### src/rtl/decoder_line_monitor_pkg.sv
// Shared definitions for the decoder line monitor: FSM encodings, line geometry
// and the helpers that classify and encode a sampled line vector.
package decoder_pkg;

    localparam int NUM_LINES     = 4;
    localparam int IDX_W         = 2;
    localparam int CNT_W_DEFAULT = 8;

    typedef enum logic [1:0] {
        ST_IDLE   = 2'd0,
        ST_ACTIVE = 2'd1,
        ST_FAULT  = 2'd2
    } state_t;

    typedef enum logic [1:0] {
        CLS_ZERO,
        CLS_ONEHOT,
        CLS_MULTI
    } line_class_t;

    // A vector with exactly one bit set clears to zero when ANDed with itself minus one.
    function automatic line_class_t classify(input logic [NUM_LINES-1:0] v);
        if (v == '0) begin
            return CLS_ZERO;
        end
        if ((v & (v - NUM_LINES'(1))) == '0) begin
            return CLS_ONEHOT;
        end
        return CLS_MULTI;
    endfunction

    function automatic logic [IDX_W-1:0] encode(input logic [NUM_LINES-1:0] v);
        logic [IDX_W-1:0] idx;
        idx = '0;
        for (int k = 0; k < NUM_LINES; k++) begin
            if (v[k]) begin
                idx = IDX_W'(k);
            end
        end
        return idx;
    endfunction

endpackage

### src/rtl/decoder_line_monitor_sat_counter.sv
// Saturating up-counter with synchronous clear; clear wins over increment.
module sat_counter #(
    parameter int W = 8
) (
    input  logic         CLK,
    input  logic         RST_N,
    input  logic         CLR,
    input  logic         INC,
    output logic [W-1:0] Q
);

    // NOTE: sequential state is assigned with <= so every flop samples pre-edge values.
    always_ff @(posedge CLK or negedge RST_N) begin
        if (!RST_N) begin
            Q <= '0;
        end else if (CLR) begin
            Q <= '0;
        end else if (INC && (Q != '1)) begin
            Q <= Q + W'(1);
        end
    end

endmodule

### src/rtl/decoder_line_monitor.sv
// Registers the decoder's one-hot lines, re-encodes the active line, counts
// per-line rising edges and flags multi-hot samples.
module decoder_line_monitor
    import decoder_pkg::*;
#(
    parameter int CNT_W = CNT_W_DEFAULT
) (
    input  logic             CLK,
    input  logic             RST_N,
    input  logic             m1,
    input  logic             m2,
    input  logic             m3,
    input  logic             m4,
    input  logic             CLR,
    input  logic [IDX_W-1:0] SEL,
    output logic             VALID,
    output logic [IDX_W-1:0] IDX,
    output logic [CNT_W-1:0] COUNT,
    output logic             ERR,
    output logic [CNT_W-1:0] ERR_CNT,
    output logic [1:0]       STATE
);

    logic [NUM_LINES-1:0] s;
    logic [NUM_LINES-1:0] s_prev;
    line_class_t          s_class;
    logic [NUM_LINES-1:0] line_inc;
    logic                 err_inc;
    logic [CNT_W-1:0]     cnt [NUM_LINES];
    state_t               state;
    state_t               state_nxt;

    always_ff @(posedge CLK or negedge RST_N) begin
        if (!RST_N) begin
            s      <= '0;
            s_prev <= '0;
        end else begin
            s      <= {m4, m3, m2, m1};
            s_prev <= s;
        end
    end

    assign s_class = classify(s);
    // Edges that arrive inside a multi-hot sample are deliberately not counted.
    assign line_inc = (s_class == CLS_ONEHOT) ? (s & ~s_prev) : '0;
    assign err_inc  = (s_class == CLS_MULTI);

    for (genvar g = 0; g < NUM_LINES; g++) begin : g_line_cnt
        sat_counter #(.W(CNT_W)) u_line_cnt (
            .CLK   (CLK),
            .RST_N (RST_N),
            .CLR   (CLR),
            .INC   (line_inc[g]),
            .Q     (cnt[g])
        );
    end

    sat_counter #(.W(CNT_W)) u_err_cnt (
        .CLK   (CLK),
        .RST_N (RST_N),
        .CLR   (CLR),
        .INC   (err_inc),
        .Q     (ERR_CNT)
    );

    // COUNT samples the selected counter before this edge's increment lands.
    always_ff @(posedge CLK or negedge RST_N) begin
        if (!RST_N) begin
            VALID <= 1'b0;
            IDX   <= '0;
            COUNT <= '0;
            ERR   <= 1'b0;
        end else begin
            VALID <= (s_class == CLS_ONEHOT);
            if (s_class == CLS_ONEHOT) begin
                IDX <= encode(s);
            end
            COUNT <= cnt[SEL];
            if (CLR) begin
                ERR <= 1'b0;
            end else if (err_inc) begin
                ERR <= 1'b1;
            end
        end
    end

    always_ff @(posedge CLK or negedge RST_N) begin
        if (!RST_N) begin
            state <= ST_IDLE;
        end else begin
            state <= state_nxt;
        end
    end

    // NOTE: state_nxt gets a default before the case so no path can infer a latch.
    always_comb begin
        state_nxt = state;
        unique case (state)
            ST_IDLE: begin
                if (s_class == CLS_ONEHOT)      state_nxt = ST_ACTIVE;
                else if (s_class == CLS_MULTI)  state_nxt = ST_FAULT;
            end
            ST_ACTIVE: begin
                if (s_class == CLS_ZERO)        state_nxt = ST_IDLE;
                else if (s_class == CLS_MULTI)  state_nxt = ST_FAULT;
            end
            ST_FAULT: begin
                if (s_class == CLS_ZERO)        state_nxt = ST_IDLE;
                else if (s_class == CLS_ONEHOT) state_nxt = ST_ACTIVE;
            end
            default: state_nxt = ST_IDLE;
        endcase
    end

    always_comb begin
        STATE = state;
    end

endmodule

### config.mk
export PLATFORM = ihp-sg13g2
export DESIGN_NAME = decoder_line_monitor
export DESIGN_NICKNAME = d
export VERILOG_FILES = /design/src/rtl/decoder_line_monitor_pkg.sv /design/src/rtl/decoder_line_monitor_sat_counter.sv /design/src/rtl/decoder_line_monitor.sv
export SDC_FILE = /design/constraint.sdc
export NUM_CORES = 1
export LEC_CHECK = 0
export BUFFER_PORTS_ARGS = -buffer_cell sg13g2_buf_2
export CAP_MARGIN = 20
export CORE_UTILIZATION = 45
export DETAILED_ROUTE_END_ITERATION = 8
export PLACE_DENSITY = 0.76
export SYNTH_ARGS = -nofsm -noshare
export SYNTH_HDL_FRONTEND = slang
export SYNTH_HIERARCHICAL = 1
export SYNTH_SLANG_ARGS = --single-unit
### constraint.sdc
create_clock -name CLK -period 2.09 [get_ports CLK]
set_clock_uncertainty 0.1 [all_clocks]
set_input_delay 0.3135 -clock CLK [delete_from_list [all_inputs] [get_ports CLK]]
set_output_delay 0.3135 -clock CLK [all_outputs]
set_load 0.02 [all_outputs]
### ihp-sg13g2_excerpts/config.mk
# Excerpt of ihp-sg13g2/config.mk
# The design's config.mk overrides what is set with ?=.
export DONT_USE_CELLS += \
sg13g2_lgcp_1 \
sg13g2_sighold \
sg13g2_slgcp_1 \
sg13g2_dfrbp_2
export MIN_ROUTING_LAYER    ?= Metal2
export MAX_ROUTING_LAYER    ?= Metal5
### ihp-sg13g2_excerpts/tech.lef
# Excerpt of ihp-sg13g2/lef/sg13g2_tech.lef
LAYER Metal1
  TYPE ROUTING ;
  DIRECTION HORIZONTAL ;
  PITCH 0.42 ;
  WIDTH 0.16 ;
END Metal1
LAYER Metal2
  TYPE ROUTING ;
  DIRECTION VERTICAL ;
  PITCH 0.48 ;
  WIDTH 0.20 ;
END Metal2
LAYER Metal3
  TYPE ROUTING ;
  DIRECTION HORIZONTAL ;
  PITCH 0.42 ;
  WIDTH 0.20 ;
END Metal3
LAYER Metal4
  TYPE ROUTING ;
  DIRECTION VERTICAL ;
  PITCH 0.48 ;
  WIDTH 0.20 ;
END Metal4
LAYER Metal5
  TYPE ROUTING ;
  DIRECTION HORIZONTAL ;
  PITCH 0.42 ;
  WIDTH 0.20 ;
END Metal5
# Excerpt of ihp-sg13g2/lef/sg13g2_stdcell.lef
SITE CoreSite
  CLASS CORE ;
  SIZE 0.48 BY 3.78 ;
END CoreSite
### ihp-sg13g2_excerpts/setRC.tcl
# Excerpt of ihp-sg13g2/setRC.tcl
# kohm/um and pF/um, for estimates until the routed wires are extracted.
set_layer_rc -layer Metal2 -resistance 2.53519E-03 -capacitance 1.69121E-04
set_layer_rc -layer Metal3 -resistance 1.54329E-03 -capacitance 1.82832E-04
set_layer_rc -layer Metal4 -resistance 6.31424E-04 -capacitance 1.66454E-04
set_layer_rc -layer Metal5 -resistance 6.84051E-04 -capacitance 8.57431E-05
set_wire_rc -signal -resistance 2.07259E-03 -capacitance 1.73072E-04
set_wire_rc -clock -resistance 2.48603E-03 -capacitance 1.44812E-04
### ihp-sg13g2_excerpts/cells.lib
/* An excerpt, not the whole library; the values are those that the flow read. It holds, for a
   selection of cell families, the type with the most instances after synthesis of run 1. Some cells
   of the worst setup path after layout of run 1 are included. Delay tables are given for some arcs
   of that path, cut to the rows and columns near its slews and loads. Where several tables fit an
   arc's edges, the slowest sets its delay; tables that set no delay on this path are left out. The
   other tables are samples, cut to their first index points. Everything else is left out. */
/* ihp-sg13g2/lib/sg13g2_stdcell_typ_1p20V_25C.lib */
library (sg13g2_stdcell_typ_1p20V_25C) {
  delay_model : table_lookup;
  capacitive_load_unit (1,pf);
  leakage_power_unit : "1pW";
  time_unit : "1ns";
  voltage_unit : "1V";
  nom_temperature : 25;
  nom_voltage : 1.2;
  operating_conditions (sg13g2_stdcell_typ_1p20V_25C) {
    process : 1;
    temperature : 25;
    voltage : 1.2;
  }
  lu_table_template (TIMING_DELAY_7x7ds1) {
    variable_1 : input_net_transition;
    variable_2 : total_output_net_capacitance;
  }
  power_lut_template (passive_POWER_7x1ds1) {
    variable_1 : input_transition_time;
  }
  cell (sg13g2_a21oi_1) {
    area : 9.072;
    cell_leakage_power : 114.477;
    pin (Y) {
      direction : "output";
      function : "!((A1*A2)+B1)";
    }
    pin (A1) {
      direction : "input";
      capacitance : 0.00301392;
    }
    pin (A2) {
      direction : "input";
      capacitance : 0.00304949;
    }
    pin (B1) {
      direction : "input";
      capacitance : 0.00287829;
    }
  }
  cell (sg13g2_a21oi_2) {
    area : 14.5152;
    pin (Y) {
      direction : "output";
      function : "!((A1*A2)+B1)";
      timing () {
        related_pin : "B1";
        timing_sense : negative_unate;
        timing_type : combinational;
        when : "(A1 * !A2)";
        cell_rise (TIMING_DELAY_7x7ds1) {
          index_1 ("0.0966, 0.174, 0.3294");
          index_2 ("0.001, 0.0468, 0.078");
          values ( \
            "0.0660543, 0.212434, 0.303201", \
            "0.0811689, 0.246335, 0.338157", \
            "0.101726, 0.305888, 0.406276" \
          );
        }
      }
    }
    pin (A1) {
      direction : "input";
      capacitance : 0.00581304;
    }
    pin (A2) {
      direction : "input";
      capacitance : 0.00608028;
    }
    pin (B1) {
      direction : "input";
      capacitance : 0.00564011;
    }
  }
  cell (sg13g2_buf_1) {
    area : 7.2576;
    pin (X) {
      direction : "output";
      function : "A";
      timing () {
        related_pin : "A";
        timing_sense : positive_unate;
        timing_type : combinational;
        cell_rise (TIMING_DELAY_7x7ds1) {
          index_1 ("0.0966, 0.174");
          index_2 ("0.001, 0.0234");
          values ( \
            "0.0829743, 0.149228", \
            "0.103788, 0.170779" \
          );
        }
      }
    }
    pin (A) {
      direction : "input";
      capacitance : 0.00226339;
    }
  }
  cell (sg13g2_dfrbpq_1) {
    area : 48.9888;
    cell_leakage_power : 510.516;
    pin (Q) {
      direction : "output";
      function : "IQ";
      timing () {
        related_pin : "CLK";
        timing_sense : non_unate;
        timing_type : rising_edge;
        cell_rise (TIMING_DELAY_7x7ds1) {
          index_1 ("0.0186, 0.0966, 0.174");
          index_2 ("0.001, 0.0234");
          values ( \
            "0.156312, 0.221556", \
            "0.193883, 0.259702", \
            "0.219552, 0.28525" \
          );
        }
      }
    }
    pin (CLK) {
      direction : "input";
      capacitance : 0.00276968;
      internal_power () {
        rise_power (passive_POWER_7x1ds1) {
          index_1 ("0.0186, 0.0966, 0.174");
          values ( \
            "0.0110468, 0.0106605, 0.0106869" \
          );
        }
      }
    }
    pin (D) {
      direction : "input";
      capacitance : 0.00141962;
    }
    pin (RESET_B) {
      direction : "input";
      capacitance : 0.00508666;
    }
    ff (IQ,IQN) {
      clear : "RESET_B'";
      clocked_on : "CLK";
      next_state : "D";
    }
  }
  cell (sg13g2_nand2_1) {
    area : 7.2576;
    cell_leakage_power : 81.2456;
    pin (Y) {
      direction : "output";
      function : "!(A*B)";
    }
    pin (A) {
      direction : "input";
      capacitance : 0.00288593;
    }
    pin (B) {
      direction : "input";
      capacitance : 0.00297812;
    }
  }
  cell (sg13g2_nand2_2) {
    area : 10.8864;
    pin (Y) {
      direction : "output";
      function : "!(A*B)";
      timing () {
        related_pin : "B";
        timing_sense : negative_unate;
        timing_type : combinational;
        cell_fall (TIMING_DELAY_7x7ds1) {
          index_1 ("0.0186, 0.0966, 0.174, 0.3294");
          index_2 ("0.001, 0.0468, 0.078");
          values ( \
            "0.0335398, 0.133185, 0.199677", \
            "0.0573555, 0.170153, 0.237361", \
            "0.0707263, 0.201703, 0.271956", \
            "0.0874377, 0.253501, 0.332187" \
          );
        }
      }
    }
    pin (A) {
      direction : "input";
      capacitance : 0.00559162;
    }
    pin (B) {
      direction : "input";
      capacitance : 0.00571313;
    }
  }
  cell (sg13g2_nor2_1) {
    area : 7.2576;
    cell_leakage_power : 82.9235;
    pin (Y) {
      direction : "output";
      function : "!(A+B)";
      timing () {
        related_pin : "A";
        timing_sense : negative_unate;
        timing_type : combinational;
        cell_fall (TIMING_DELAY_7x7ds1) {
          index_1 ("0.0186, 0.0966, 0.174");
          index_2 ("0.001, 0.0234");
          values ( \
            "0.025147, 0.0766595", \
            "0.0514367, 0.123247", \
            "0.0665129, 0.158645" \
          );
        }
      }
    }
    pin (A) {
      direction : "input";
      capacitance : 0.00304068;
    }
    pin (B) {
      direction : "input";
      capacitance : 0.00291906;
    }
  }
  cell (sg13g2_or2_1) {
    area : 9.072;
    pin (X) {
      direction : "output";
      function : "(A+B)";
      timing () {
        related_pin : "A";
        timing_sense : positive_unate;
        timing_type : combinational;
        cell_fall (TIMING_DELAY_7x7ds1) {
          index_1 ("0.0186, 0.0966, 0.174");
          index_2 ("0.001, 0.0234, 0.039");
          values ( \
            "0.0927283, 0.157376, 0.193404", \
            "0.122088, 0.187558, 0.223618", \
            "0.142595, 0.209748, 0.246085" \
          );
        }
      }
    }
    pin (A) {
      direction : "input";
      capacitance : 0.00246875;
    }
    pin (B) {
      direction : "input";
      capacitance : 0.00229712;
    }
  }
}
* The excerpt's cells in the synthesized netlist of run 1 *
cells by type
  cell                           number  area (sq um)
  dfrbpq_1                       62      3037.3
  nor2_1                         48      348.4
  nand2_1                        24      174.2
  a21oi_1                        23      208.7
  a21oi_2                        5       72.6
  nand2_2                        5       54.4
  or2_1                          1       9.1
  buf_1                          1       7.3
  types not in the excerpt (21)  118     1511.3
  total                          287     5423.2

* Slew, load and delay along the final worst setup path of run 1 *
Loads are pin plus wire capacitance. Wire resistance can move a delay away from a plain table lookup.

start of the path
  kind = register to register
  clock arrival at the launching flip-flop = 0.3233 ns

arc by arc
  cell      timing arc  edge in and out  wire delay to the input (ns)  input transition (ns)  fanout  load capacitance (pF)  cell delay (ns)
  dfrbpq_1  CLK -> Q    rise -> rise     0.0000                        0.0298                 6       0.0228                 0.2253
  buf_1     A -> X      rise -> rise     0.0001                        0.0992                 5       0.0221                 0.1461
  nor2_1    A -> Y      rise -> fall     0.0002                        0.0978                 3       0.0107                 0.0830
  or2_1     A -> X      fall -> fall     0.0001                        0.0641                 3       0.0140                 0.1476
  a21oi_1   A2 -> Y     fall -> rise     0.0001                        0.0596                 3       0.0163                 0.1612
  nand4_1   D -> Y      rise -> fall     0.0003                        0.1603                 4       0.0216                 0.2943
  a21oi_2   B1 -> Y     fall -> rise     0.0004                        0.2652                 3       0.0187                 0.1657
  nand2_2   B -> Y      rise -> fall     0.0002                        0.1332                 1       0.0063                 0.0776
  mux2_1    S -> X      fall -> rise     0.0001                        0.0496                 1       0.0018                 0.1314

end of the path
  arrival = 1.7569 ns
  required time = 2.1970 ns
  path slack = 0.4402 ns

==> impl_summary.md, run 1 <==
Timing
The worst slew margin relative to its limit is 0.8942. The total negative slack is 0 ns. Setup repair after global routing left no endpoint under its margin. The final worst-path setup slack is ~0.44 ns.

The final count of hold timing violations is 0. At the pin with the least slew margin, the transition time is 0.2652 ns. The max-fanout violation count is 1. The worst path needs 1.650 ns of the cycle, external delays included.

The max-slew violation count is 0. The total setup violations reported at the end of the flow is 0. The top achievable clock speed is 606.1 MHz. The ratio of final minimum period to clock period is 0.7894.

Finish
In the final design database the tool counted 365 nets. Of the cells placed in the final design, the portion with a size suffix greater than 1 is 0.1629. The filler cells instantiated in the layout total 640. The number of antenna cells inserted is 0. The signed area change from the synthesized netlist to the final layout is 14.72%. The combined flip-flop and latch cell area is 3037 um2.

The area of combinational cells with multiple inputs is 2226 um2.

Floorplanning
The number of tap instances is 0. The area of the core region is 11580 um2. The initial utilization of the core area, before any placement, comes to 0.4682. The die is 144.8 um wide. From bottom edge to top edge, the die measures 144.8 um. The die covers 20960 um2.

Pin placement for this block handled 31 I/O pins. The total number of placement rows is 28.

Clock tree
At the later pin of the worst-skew pair, clock insertion delay measures around 0.32 ns. The clock tree from TritonCTS is done. Clock-pin slew was measured on the worst setup and hold paths at 0.03 ns. The clock passes through at most 2 buffers. For this design, the sink count on the clock tree is 62. The CTS buffer count is 17. CTS built an H-tree with a depth of 4. The clock root buffer is sg13g2_buf_4.

Detailed routing
The detail-routed net length per standard cell is between 20 and 25 um. Wires add up to 8.564 mm. The length of the first detailed-routing pass in iterations is 4. The count of antenna-violating nets left after detailed routing is 0.

The post-detailed-route via-to-cell ratio is between 6 and 7. The post-route DRC violation count is 0. The detailed router finished its first iteration with 198 violations. The via total after detailed routing is 2255.

GRT
Entering global routing, the biggest net connects 17 pins. Across every metal layer, demand over resource in global routing totals 0.05955. Global routing finished with a remaining overflow of 0. The number of global-route vias before repair is 2241.

The number of antenna violations at the first check in global routing is 0. The first global-routing pass estimated 14.13 mm of wire.

Logic synthesis
The net count of the mapped netlist is approximately 300. The synthesized instance count is 287. The share of the Yosys chip area taken by registers is 0.5601.

The netlist uses 29 different library cells. The post-synthesis instance area is 5423 um2. The count of yosys warnings during synthesis is 8. Averaged over all synthesized cells, the footprint is 18.90 um2. The number of register bits inferred by synthesis is between 60 and 70.

Pwr
The worst voltage drop across the vdd grid is 6.944 mV. The power density normalized to cell area is ~430 nW/um2. The static power due to leakage is 366.1 nW.

Critical path
STA classifies the critical path startpoint as a flop. The worst path required time is 2.20 ns. The maximum net fanout on the critical path is 6.

The depth of the worst register-to-register path is 8. The type of element capturing the critical path is a flop. The worst setup path is of the flop to flop kind.

The data arrival time of the critical path is 1.76 ns.

Min path
Counting instances, the worst hold path has a depth of 2. The worst hold path class is primary input to flop.

Placement
The count of buffers added on input and output ports is 30. Prior to clock tree synthesis, the placed netlist has a worst setup slack of just under 0.5 ns. The placed wire-length estimate after detailed placement is between 6 and 7 mm. The placer congestion estimate is 0.4708.

Run
The number of max-cap violations is 0.

Status
The checks that failed: fanout limit. The run finished, with violations left.
==> cells in the final DEF, fill, tap and decap left out <==
cell and instances:
sg13g2_dfrbpq_1 62, sg13g2_nor2_1 48, sg13g2_buf_2 30, sg13g2_nand2_1 24
sg13g2_a21oi_1 23, sg13g2_buf_1 21, sg13g2_nor3_1 16, sg13g2_buf_8 16
sg13g2_inv_1 14, sg13g2_and2_1 11, sg13g2_nand3_1 11, sg13g2_mux2_1 10
sg13g2_mux4_1 8, sg13g2_nor2b_1 7, sg13g2_o21ai_1 7, sg13g2_nor4_1 6
sg13g2_and4_1 5, sg13g2_nand4_1 5, sg13g2_a21oi_2 5, sg13g2_nand2_2 5
sg13g2_xnor2_1 5, sg13g2_dlygate4sd3_1 4, sg13g2_nand2b_1 3, sg13g2_a221oi_1 3
sg13g2_a22oi_1 2, sg13g2_or2_1 1, sg13g2_nor3_2 1, sg13g2_xor2_1 1
sg13g2_and3_1 1, sg13g2_buf_4 1
==> path summary, 6_finish.rpt <==
path	endpoint	slack, ns	from
max in group asynchronous	COUNT[4]$_DFF_PN0_	1.28	RST_N
min	g_line_cnt[1].u_line_cnt/Q[7]$_DFFE_PN0P_	0.05	CLR
max	u_err_cnt/Q[4]$_DFFE_PN0P_	0.44	s[2]$_DFF_PN0_
min in group asynchronous	u_err_cnt/Q[0]$_DFFE_PN0P_	0.08	RST_N
max reg2reg	u_err_cnt/Q[4]$_DFFE_PN0P_	0.44	s[2]$_DFF_PN0_
min reg2reg	s_prev[2]$_DFF_PN0_	0.16	s[2]$_DFF_PN0_
==> Yosys cell counts, drive strengths merged <==
library cell / instances / area share
a21oi: 28 / 0.052
a221oi: 3 / 0.0080
a22oi: 2 / 0.0040
and2: 11 / 0.018
and3: 1 / 0.0023
and4: 5 / 0.013
buf: 5 / 0.017
dfrbpq: 62 / 0.56
inv: 12 / 0.012
mux2: 10 / 0.033
mux4: 8 / 0.056
nand2: 29 / 0.042
nand2b: 3 / 0.0050
nand3: 11 / 0.018
nand4: 5 / 0.010
nor2: 48 / 0.064
nor2b: 7 / 0.012
nor3: 17 / 0.030
nor4: 6 / 0.012
o21ai: 7 / 0.012
or2: 1 / 0.0017
xnor2: 5 / 0.013
xor2: 1 / 0.0027
==> metal layers <==
metal / part of all wire / wire, um / global-route usage
Metal2: 0.54 / 4616 / 0.1602
Metal3: 0.42 / 3604 / 0.08718
Metal4: 0.038 / 328 / 0
Metal5: 0.0016 / 14 / 0
==> per-stage QoR <==
stage               cell area [um2]  utilization  hold slack (ns)  std cells  total power [mW]
finish                         6222       0.5371          0.05036        356             2.645
global route                   6222       0.5371          0.03511        356             2.729
global placement               5753       0.4967           0.1526        333             1.765
detailed placement             5753       0.4967           0.1542        333             1.765
floorplan                      5423            -           0.1024        287             1.717
CTS                            6222       0.5371          0.03812        356             2.666
==> cell type report <==
type                    instances  area share
clock buffers                  17     0.06299
clock inverters                 2    0.001750
inverters                      12     0.01050
multi-input cells             208      0.3578
flip-flops and latches         62      0.4882
repair buffers                 55     0.07874
==> power breakdown <==
group / total [mW] / internal [mW] / switching (mW)
Combinational: 0.112 / 0.0503 / 0.0620
Clock: 0.891 / 0.577 / 0.314
Sequential: 1.64 / 1.63 / 0.0138
==> flip-flops by register name, summed over array words and instances, names as in the netlist <==
register and flops:
g_line_cnt.u_line_cnt/Q 32, COUNT 8, u_err_cnt/Q 8, s 4, s_prev 4, IDX 2
STATE 2, ERR 1, VALID 1
==> kinds of logic (layout without fill, tap and decap cells) <==
| kind of cell | after synthesis | in the layout | synth area share |
|---|---|---|---|
| AOI/OAI and AO/OA | 40 | 40 | 0.07560 |
| DFF | 62 | 62 | 0.5601 |
| xor gates and xnor gates | 6 | 6 | 0.01606 |
| buffers and inverters | 17 | 86 | 0.02944 |
| and+or+nand+nor | 144 | 144 | 0.2292 |
| muxes | 18 | 18 | 0.08966 |
==> worst max-delay path, stage by stage, from the launching register on <==
cell,delay (ns)
sg13g2_dfrbpq_1,0.23
sg13g2_buf_1,0.15
sg13g2_nor2_1,0.08
sg13g2_or2_1,0.15
sg13g2_a21oi_1,0.16
sg13g2_nand4_1,0.29
sg13g2_a21oi_2,0.17
sg13g2_nand2_2,0.08
sg13g2_mux2_1,0.13
==> what timing repair did <==
item,in CTS,in global routing
setup endpoints to repair,0,0
hold buffers,4,0
gates resized for setup,0,0
setup buffers,0,0
hold endpoints to repair,4,0
Note: power is estimated with default switching activity, not from simulation.
==> run 2, diff against run 1 <==
- clock period: 2.09 -> 1.6 ns (I/O delays scaled with it)
==> run 2 against run 1 <==
  * The run still ends with fanout limit unresolved
  * Sequential share of layout area decreased by 0.52 points
  * Count of clock-buffer cells in the layout stayed put
  * Cell count is 1.7% higher
  * Core utilization increased by 0.58 points
  * Non-clock buffer count up 6
  * Clock power grew 31%
  * Worst hold slack got worse by 0.037 ns
==> impl_summary.md, run 2 (same netlist as run 1, synthesis figures left out) <==
Critical path
The launching element type of the critical path is a flop (unchanged). The depth of the worst register-to-register path is 7 (was 8). The worst-path cell with the longest stage delay is sg13g2_nand4_1 (unchanged).

The worst path required time is 1.71 ns (was 2.20 ns). The data arrival time of the critical path came to 1.57 ns (was 1.76 ns). The maximum single-stage delay on the critical path is 0.30 ns (was 0.29 ns). The maximum net fanout on the critical path came to 7 (was 6). Cell chain of the critical path: nor3_2 > nand2_1 > nor2_1 > nand4_1 > a21oi_2 > nand2_2 > mux2_1 (was buf_1 > nor2_1 > or2_1 > a21oi_1 > nand4_1 > a21oi_2 > nand2_2 > mux2_1). The startpoint-to-endpoint class of the critical path is flop to flop (unchanged).

The type of element capturing the critical path is a flop (unchanged).

Detailed routing
The detail-routed net length per standard cell is 23.92 um (was 24.06 um). The routed wire length came to 8.660 mm (was 8.564 mm). The initial DRC count was 150 (was 198). The post-route DRC violation count is 0 (unchanged). The via total after detailed routing is 2329 (was 2255). The count of antenna-violating nets left after detailed routing is 0 (unchanged). The length of the first detailed-routing pass in iterations was 4 (unchanged). The post-detailed-route via-to-cell ratio was 6.434 (was 6.334).

Clock tree
The clock slew at the register clock pins of the worst setup and hold paths came to 0.03 ns (about the same). The maximum level of the CTS H-tree is 4 (unchanged). The clock latency on the worst-skew pair is 0.33 ns (was 0.32 ns).

The number of clock sinks is 62 (unchanged). The maximum clock insertion buffer count is 2 (unchanged). The CTS buffer count is 17 (unchanged). The clock root buffer is sg13g2_buf_4 (unchanged). The clock tree from TritonCTS is done (unchanged). The count of instances resized after the clock tree is built is 0 (unchanged).

Floorplanning
The area of the core region came to 11580 um2 (unchanged). The total number of placement rows came to 28 (unchanged). The number of I/O pins came to 31 (unchanged). The die width was 144.8 um (unchanged). The chip height is 144.8 um (unchanged). The effective utilization at floorplan is 0.4682 (unchanged). The area of the die is 20960 um2 (unchanged). The number of tap instances is 0 (unchanged).

Pwr
The static power due to leakage is 367.5 nW (was 366.1 nW). The overall power consumption is 3.464 mW (was 2.645 mW). The power density normalized to cell area is 550.8 nW/um2 (was 425.1 nW/um2). The worst voltage drop across the vdd grid came to 6.619 mV (was 6.944 mV).

Finish
The layout net count is 371 (was 365). The area of all placed cells without fillers was 6289 um2 (was 6222 um2). The number of antenna cells inserted is 0 (unchanged). Commonest non-fill, non-tap cells in the layout: 62 x sg13g2_dfrbpq_1, 48 x sg13g2_nor2_1, 34 x sg13g2_buf_2, 24 x sg13g2_nand2_1, 23 x sg13g2_a21oi_1 (was 62 x sg13g2_dfrbpq_1, 48 x sg13g2_nor2_1, 30 x sg13g2_buf_2, 24 x sg13g2_nand2_1, 23 x sg13g2_a21oi_1). The signed area change from the synthesized netlist to the final layout is 15.96% (was 14.72%). Registers with the highest flip-flop counts: g_line_cnt.u_line_cnt/Q: 32 flops, COUNT: 8 flops, u_err_cnt/Q: 8 flops (unchanged).

The register ranked first by flip-flop count is g_line_cnt.u_line_cnt/Q (unchanged). The number of flip-flops in the largest register was 32 (unchanged). The fraction of final layout cells sized beyond drive strength 1 was 0.1740 (was 0.1629). The most common cell after layout, fill and taps aside is sg13g2_dfrbpq_1 (unchanged). The number of fillers in the final layout came to 618 (was 640).

Placement
The placer congestion estimate is 0.4684 (was 0.4708). The quantity of I/O buffers inserted on ports is 30 (unchanged). The instance area at placement is 5772 um2 (was 5753 um2). The placed wire-length estimate after detailed placement was 6.595 mm (was 6.574 mm).

Timing
The max-slew violation count is 0 (unchanged). The worst slew margin relative to its limit is 0.8875 (was 0.8942). The final count of hold timing violations is 0 (unchanged).

The minimum period implied by the final worst setup slack came to 1.454 ns (was 1.650 ns). The total negative slack is 0 ns (unchanged). RSZ-0062 raised after global routing: false (unchanged).

The actual slew at the worst max-slew pin is 0.2820 ns (was 0.2652 ns). The top achievable clock speed was 687.8 MHz (was 606.1 MHz). The max-fanout violation count came to 1 (unchanged). The total setup violations reported at the end of the flow is 0 (unchanged). The ratio of final minimum period to clock period was 0.9087 (was 0.7894).

Min path
The worst hold path class is primary input to flop (unchanged). The number of instances on the worst hold path is 2 (unchanged).

GRT
The combined global-route utilization of all metal layers was 0.05879 (was 0.05955). The overall overflow remaining after global route came to 0 (unchanged). The number of antenna violations at the first check in global routing came to 0 (unchanged). The largest net degree at the start of global routing is 17 (unchanged). The number of global-route vias before repair is 2225 (was 2241).

The global-route wire length before repair came to 13.90 mm (was 14.13 mm).

Status
Status: finished, violations left (unchanged). Violated checks: fanout limit (unchanged).

Run
The number of max-cap violations is 0 (unchanged).
## run 2: cell types whose count changed in the layout (fill, tap and decap cells not counted)
cell | before | now
sg13g2_buf_2 | 30 | 34
sg13g2_buf_4 | 1 | 2
sg13g2_dlygate4sd3_1 | 4 | 5
## run 2: timing repair
action | CTS | global route
setup endpoints to repair | 0 | 6
hold buffers | 4 | 1
hold endpoints to repair | 4 | 1
setup buffers | 0 | 4
## run 2: area by class of cell
cell class              count  area [um2]  share of cell area
repair buffers             61       557.0             0.08857
multi-input cells         208        2226              0.3540
inverters                  12       65.32             0.01039
clock inverters             2       10.89            0.001731
flip-flops and latches     62        3037              0.4830
clock buffers              17       391.9             0.06232
## run 2: where the power goes
part,internal (mW),total (mW),switching (mW)
combinational,0.0686,0.150,0.0811
sequential,2.13,2.15,0.0198
clock,0.756,1.17,0.412
total,2.95,3.46,0.513
## run 2: per-stage QoR
| stage | worst slack, ns | hold slack [ns] | cells | util |
|---|---|---|---|---|
| after floorplan | 0.2134 | 0.1024 | 287 | - |
| after global placement | 0.1729 | 0.1589 | 334 | 0.4983 |
| after detailed placement | 0.1115 | 0.1741 | 334 | 0.4983 |
| after CTS | 0.09283 | 0.009306 | 357 | 0.5387 |
| after global routing | 0.04110 | 0.002202 | 362 | 0.5429 |
| final | 0.1461 | 0.01318 | 362 | 0.5429 |
## run 2: metal layers
layer   vias up  track usage  routed length [um]
Metal5        -            0                   0
Metal4        0            0                 121
Metal2     1067       0.1564                4961
Metal3       43      0.08734                3577
Metal1     1219            -                   -
## run 2: worst paths after layout
kind	to	slack, ns	from
setup / recovery	g_line_cnt[1].u_line_cnt/Q[4]$_DFFE_PN0P_	0.15	s[0]$_DFF_PN0_
hold / removal	g_line_cnt[1].u_line_cnt/Q[7]$_DFFE_PN0P_	0.01	CLR
setup reg to reg	g_line_cnt[1].u_line_cnt/Q[4]$_DFFE_PN0P_	0.15	s[0]$_DFF_PN0_
hold reg to reg	s_prev[0]$_DFF_PN0_	0.18	s[0]$_DFF_PN0_
max in group asynchronous	g_line_cnt[1].u_line_cnt/Q[5]$_DFFE_PN0P_	0.57	RST_N
min in group asynchronous	s[2]$_DFF_PN0_	0.38	RST_N
## run 2: critical path: cells and delay by family (launching register included)
family	cells	cell delay, ns
AND/OR/NAND/NOR	5	0.69
flip-flops	1	0.22
AO/OA/AOI/OAI	1	0.19
multiplexers	1	0.13
==> run 3, diff against run 2 <==
- SYNTH_HIERARCHICAL: 1 -> not set
- clock period: 1.6 -> 1.5 ns (I/O delays scaled with it)
==> run 3 against run 2 <==
  * The run still ends with fanout limit unresolved
  * Area after synthesis grew 8.1%
  * Worst setup slack gained 0.021 ns
  * First-iteration DRC count grew 16%
  * Synthesized cell count grew 10%
  * Die area grew 6.1%
  * Combinational power grew 25%
  * Worst hold slack gained 0.024 ns
  * Sequential share of layout area shrank 2.7 points
  * Global-route usage grew 0.29 points
  * Count of clock-buffer cells in the layout is the same
  * Largest cell class unchanged
  * Largest power group unchanged
==> impl_summary.md, run 3 <==
Timing
The top achievable clock speed came to 750.5 MHz (was 687.8 MHz). The max-fanout violation count is 1 (unchanged). RSZ-0062 raised after global routing: false (unchanged). The worst slew margin relative to its limit is 0.8500 (was 0.8875). The final count of hold timing violations is 0 (unchanged). The ratio of final minimum period to clock period came to 0.8883 (was 0.9087). The total negative slack is 0 ns (unchanged). The total setup violations reported at the end of the flow is 0 (unchanged).

The minimum period implied by the final worst setup slack is 1.333 ns (was 1.454 ns). The final worst-path setup slack is 0.1675 ns (was 0.1461 ns). The max-slew violation count is 0 (unchanged). The actual slew at the worst max-slew pin was 0.3761 ns (was 0.2820 ns).

Logic synthesis
The library cell with the largest summed area after synthesis is sg13g2_dfrbpq_1 (unchanged). The number of library cell types mapped by synthesis is 34 (was 29). The proportion of synthesized chip area in sequential cells is 0.5183 (was 0.5601). The count of yosys warnings during synthesis was 1 (was 8). The library cell with the highest instance count after synthesis is sg13g2_dfrbpq_1 (unchanged). The post-synthesis instance area came to 5861 um2 (was 5423 um2). The number of register bits inferred by synthesis is 62 (unchanged). Post-synth top cells: 62 x sg13g2_dfrbpq_1, 27 x sg13g2_a21oi_1, 27 x sg13g2_nor2_1 (was 62 x sg13g2_dfrbpq_1, 48 x sg13g2_nor2_1, 24 x sg13g2_nand2_1).

The fraction of synthesized cell area taken by the top area cell type was 0.5183 (was 0.5601). The commonest register cell after synthesis is sg13g2_dfrbpq_1 (unchanged). Main area contributors after synthesis: sg13g2_dfrbpq_1 52%, sg13g2_mux2_1 5.9%, sg13g2_mux4_1 5.2% (was sg13g2_dfrbpq_1 56%, sg13g2_nor2_1 6.4%, sg13g2_mux4_1 5.6%). The synthesized instance count is 317 (was 287). The mean post-synth cell area is 18.49 um2 (was 18.90 um2).

The net count of the mapped netlist came to 326 (was 296).

Critical path
The maximum single-stage delay on the critical path is 0.21 ns (was 0.30 ns). The data arrival time of the critical path is 1.44 ns (was 1.57 ns). The launching element type of the critical path is a flop (unchanged).

The startpoint-to-endpoint class of the critical path was flop to flop (unchanged). The maximum net fanout on the critical path was 8 (was 7). The critical register-to-register path startpoint is s[0]$_DFF_PN0_ (unchanged).

The register-to-register setup slack is 0.17 ns (was 0.15 ns). The worst path required time is 1.61 ns (was 1.71 ns). Cell chain of the critical path: buf_2 > nor2_2 > a221oi_1 > buf_1 > buf_1 > and4_1 > nor3_1 (was nor3_2 > nand2_1 > nor2_1 > nand4_1 > a21oi_2 > nand2_2 > mux2_1). The largest delay contributor family on the critical path was buffers and inverters (was simple AND/OR/NAND/NOR gates). The type of element capturing the critical path was a flop (unchanged). The depth of the worst register-to-register path is 7 (unchanged). The worst-path cell with the longest stage delay is sg13g2_dfrbpq_1 (was sg13g2_nand4_1). The buffering stage count on the worst path with inverters included was 3 (was 0). The capture point of the worst reg-to-reg path is u_err_cnt.Q[6]$_DFFE_PN0P_ (was g_line_cnt[1].u_line_cnt/Q[4]$_DFFE_PN0P_).

The most frequent cell on the critical path is sg13g2_buf_1.

Pwr
The static power due to leakage is 399.5 nW (was 367.5 nW). The power density normalized to cell area was 561.8 nW/um2 (was 550.8 nW/um2). The switching component of the power is 0.5794 mW (was 0.5129 mW). The switching share of total power came to 0.1549 (was 0.1481). The worst voltage drop across the vdd grid is 6.565 mV (was 6.619 mV).

The part of the power in the clock network came to 0.338 (was 0.337). The cell-internal power is 3.160 mW (was 2.950 mW). The sequential power share is 0.612 (was 0.620). The proportion of power drawn by combinational gates came to 0.050 (was 0.043).

Floorplanning
The total number of placement rows is 29 (was 28). The area of the core region came to 12470 um2 (was 11580 um2). The die width is 149.1 um (was 144.8 um).

The number of tap instances was 0 (unchanged). The area of the die is 22240 um2 (was 20960 um2). The chip height was 149.1 um (was 144.8 um). The effective utilization at floorplan was 0.4700 (was 0.4682). The number of I/O pins is 31 (unchanged).

Clock tree
The CTS buffer count is 17 (unchanged). The maximum level of the CTS H-tree is 4 (unchanged). The number of post-CTS setup repair buffers came to 0 (unchanged).

The total of hold buffers inserted after clock tree synthesis came to 5 (was 4). The clock latency on the worst-skew pair is 0.33 ns (about the same). The number of clock sinks is 62 (unchanged).

The clock slew at the register clock pins of the worst setup and hold paths is 0.03 ns (about the same). The maximum clock insertion buffer count is 2 (unchanged). The clock root buffer is sg13g2_buf_4 (unchanged). The count of instances resized after the clock tree is built is 0 (unchanged). The clock tree from TritonCTS was done (unchanged).

Finish
The register ranked first by flip-flop count is g_line_cnt.u_line_cnt.Q (was g_line_cnt.u_line_cnt/Q). Registers with the highest flip-flop counts: g_line_cnt.u_line_cnt.Q: 32 flops, COUNT: 8 flops, u_err_cnt.Q: 8 flops (was g_line_cnt.u_line_cnt/Q: 32 flops, COUNT: 8 flops, u_err_cnt/Q: 8 flops). The signed area change from the synthesized netlist to the final layout was 13.59% (was 15.96%). Commonest non-fill, non-tap cells in the layout: 62 x sg13g2_dfrbpq_1, 37 x sg13g2_buf_2, 27 x sg13g2_nor2_1, 27 x sg13g2_a21oi_1, 22 x sg13g2_buf_1 (was 62 x sg13g2_dfrbpq_1, 48 x sg13g2_nor2_1, 34 x sg13g2_buf_2, 24 x sg13g2_nand2_1, 23 x sg13g2_a21oi_1). The layout net count is 393 (was 371).

The number of flip-flops in the largest register is 32 (unchanged). The most common cell after layout, fill and taps aside is sg13g2_dfrbpq_1 (unchanged). The number of antenna cells inserted came to 0 (unchanged). The number of fillers in the final layout is 680 (was 618). The fraction of final layout cells sized beyond drive strength 1 is 0.1615 (was 0.1740).

Detailed routing
The length of the first detailed-routing pass in iterations was 4 (unchanged). The initial DRC count is 174 (was 150). The post-route DRC violation count is 0 (unchanged). The via total after detailed routing is 2452 (was 2329). The count of antenna-violating nets left after detailed routing is 0 (unchanged). The post-detailed-route via-to-cell ratio is 6.385 (was 6.434). The routed wire length came to 9.338 mm (was 8.660 mm). The detail-routed net length per standard cell was 24.32 um (was 23.92 um).

GRT
The global-route wire length before repair is 15.56 mm (was 13.90 mm). The largest net degree at the start of global routing is 17 (unchanged). The overall overflow remaining after global route is 0 (unchanged). The combined global-route utilization of all metal layers came to 0.06166 (was 0.05879).

The number of global-route vias before repair is 2561 (was 2225). The number of antenna violations at the first check in global routing is 0 (unchanged).

Run
The number of max-cap violations is 0 (unchanged).

Placement
The pre-CTS setup slack is 0.1796 ns (was 0.1115 ns). The placed wire-length estimate after detailed placement is 7.071 mm (was 6.595 mm). The quantity of I/O buffers inserted on ports was 30 (unchanged). The placer congestion estimate came to 0.4842 (was 0.4684).

Status
Violated checks: fanout limit (unchanged). Status: finished, violations left (unchanged).

Min path
The worst hold path class is primary input to asynchronous set/reset pin (was primary input to flop).
==> run 3: how the worst max path moves through the flow <==
stage                                      end  slack, ns  cells past startpoint      startpoint
global route        u_err_cnt.Q[7]$_DFFE_PN0P_       0.03                      7  s[0]$_DFF_PN0_
finish              u_err_cnt.Q[6]$_DFFE_PN0P_       0.17                      7  s[0]$_DFF_PN0_
floorplan           u_err_cnt.Q[4]$_DFFE_PN0P_       0.34                      6  s[0]$_DFF_PN0_
detailed placement  u_err_cnt.Q[6]$_DFFE_PN0P_       0.18                      7  s[0]$_DFF_PN0_
global placement    u_err_cnt.Q[6]$_DFFE_PN0P_       0.23                      7  s[0]$_DFF_PN0_
CTS                 u_err_cnt.Q[6]$_DFFE_PN0P_       0.17                      7  s[0]$_DFF_PN0_
==> run 3: per-stage QoR <==
| stage | total power [mW] | hold slack, ns | util | cells | instance area, um2 |
|---|---|---|---|---|---|
| CTS | 3.768 | 0.02598 | 0.5338 | 384 | 6657 |
| global route | 3.857 | 0.01419 | 0.5338 | 384 | 6657 |
| finish | 3.740 | 0.03724 | 0.5338 | 384 | 6657 |
| floorplan | 2.424 | 0.1118 | - | 317 | 5861 |
| detailed placement | 2.491 | 0.1682 | 0.4950 | 360 | 6173 |
| global placement | 2.484 | 0.1656 | 0.4950 | 360 | 6173 |
==> run 3: final cells by class <==
type	count	area, um2	share of cell area
flip-flops and latches	62	3037	0.4563
multi-input cells	221	2542	0.3818
clock inverters	2	10.89	0.001635
inverters	18	97.98	0.01472
repair buffers	64	577.0	0.08667
clock buffers	17	391.9	0.05887
==> run 3: layer usage <==
layer	vias up	wire [um]	GRT usage	share of wire
Metal1	1314	-	-	-
Metal2	1100	4954	0.1528	0.53
Metal4	0	194	0.0002070	0.021
Metal5	-	0	0	0
Metal3	38	4189	0.09941	0.45
==> run 3: kinds of logic (layout without fill, tap and decap cells) <==
| family | after synthesis | count (layout) | share of synthesized area |
|---|---|---|---|
| xor gates and xnor gates | 1 | 1 | 0.002477 |
| DFF | 62 | 62 | 0.5183 |
| and+or+nand+nor | 148 | 148 | 0.2489 |
| buffers and inverters | 34 | 101 | 0.04799 |
| muxes | 27 | 27 | 0.1108 |
| AOI/OAI and AO/OA | 45 | 45 | 0.07151 |
==> run 3: power groups by stage <==
| stage | Sequential [mW] | Combinational (mW) | Clock, mW |
|---|---|---|---|
| 2_1_floorplan | 2.32 | 0.104 | 0 |
| 3_3_place_gp | 2.31 | 0.175 | 0 |
| 3_5_place_dp | 2.31 | 0.181 | 0 |
| 4_1_cts | 2.29 | 0.189 | 1.29 |
| 5_1_grt | 2.29 | 0.207 | 1.36 |
| 6_report | 2.29 | 0.187 | 1.26 |
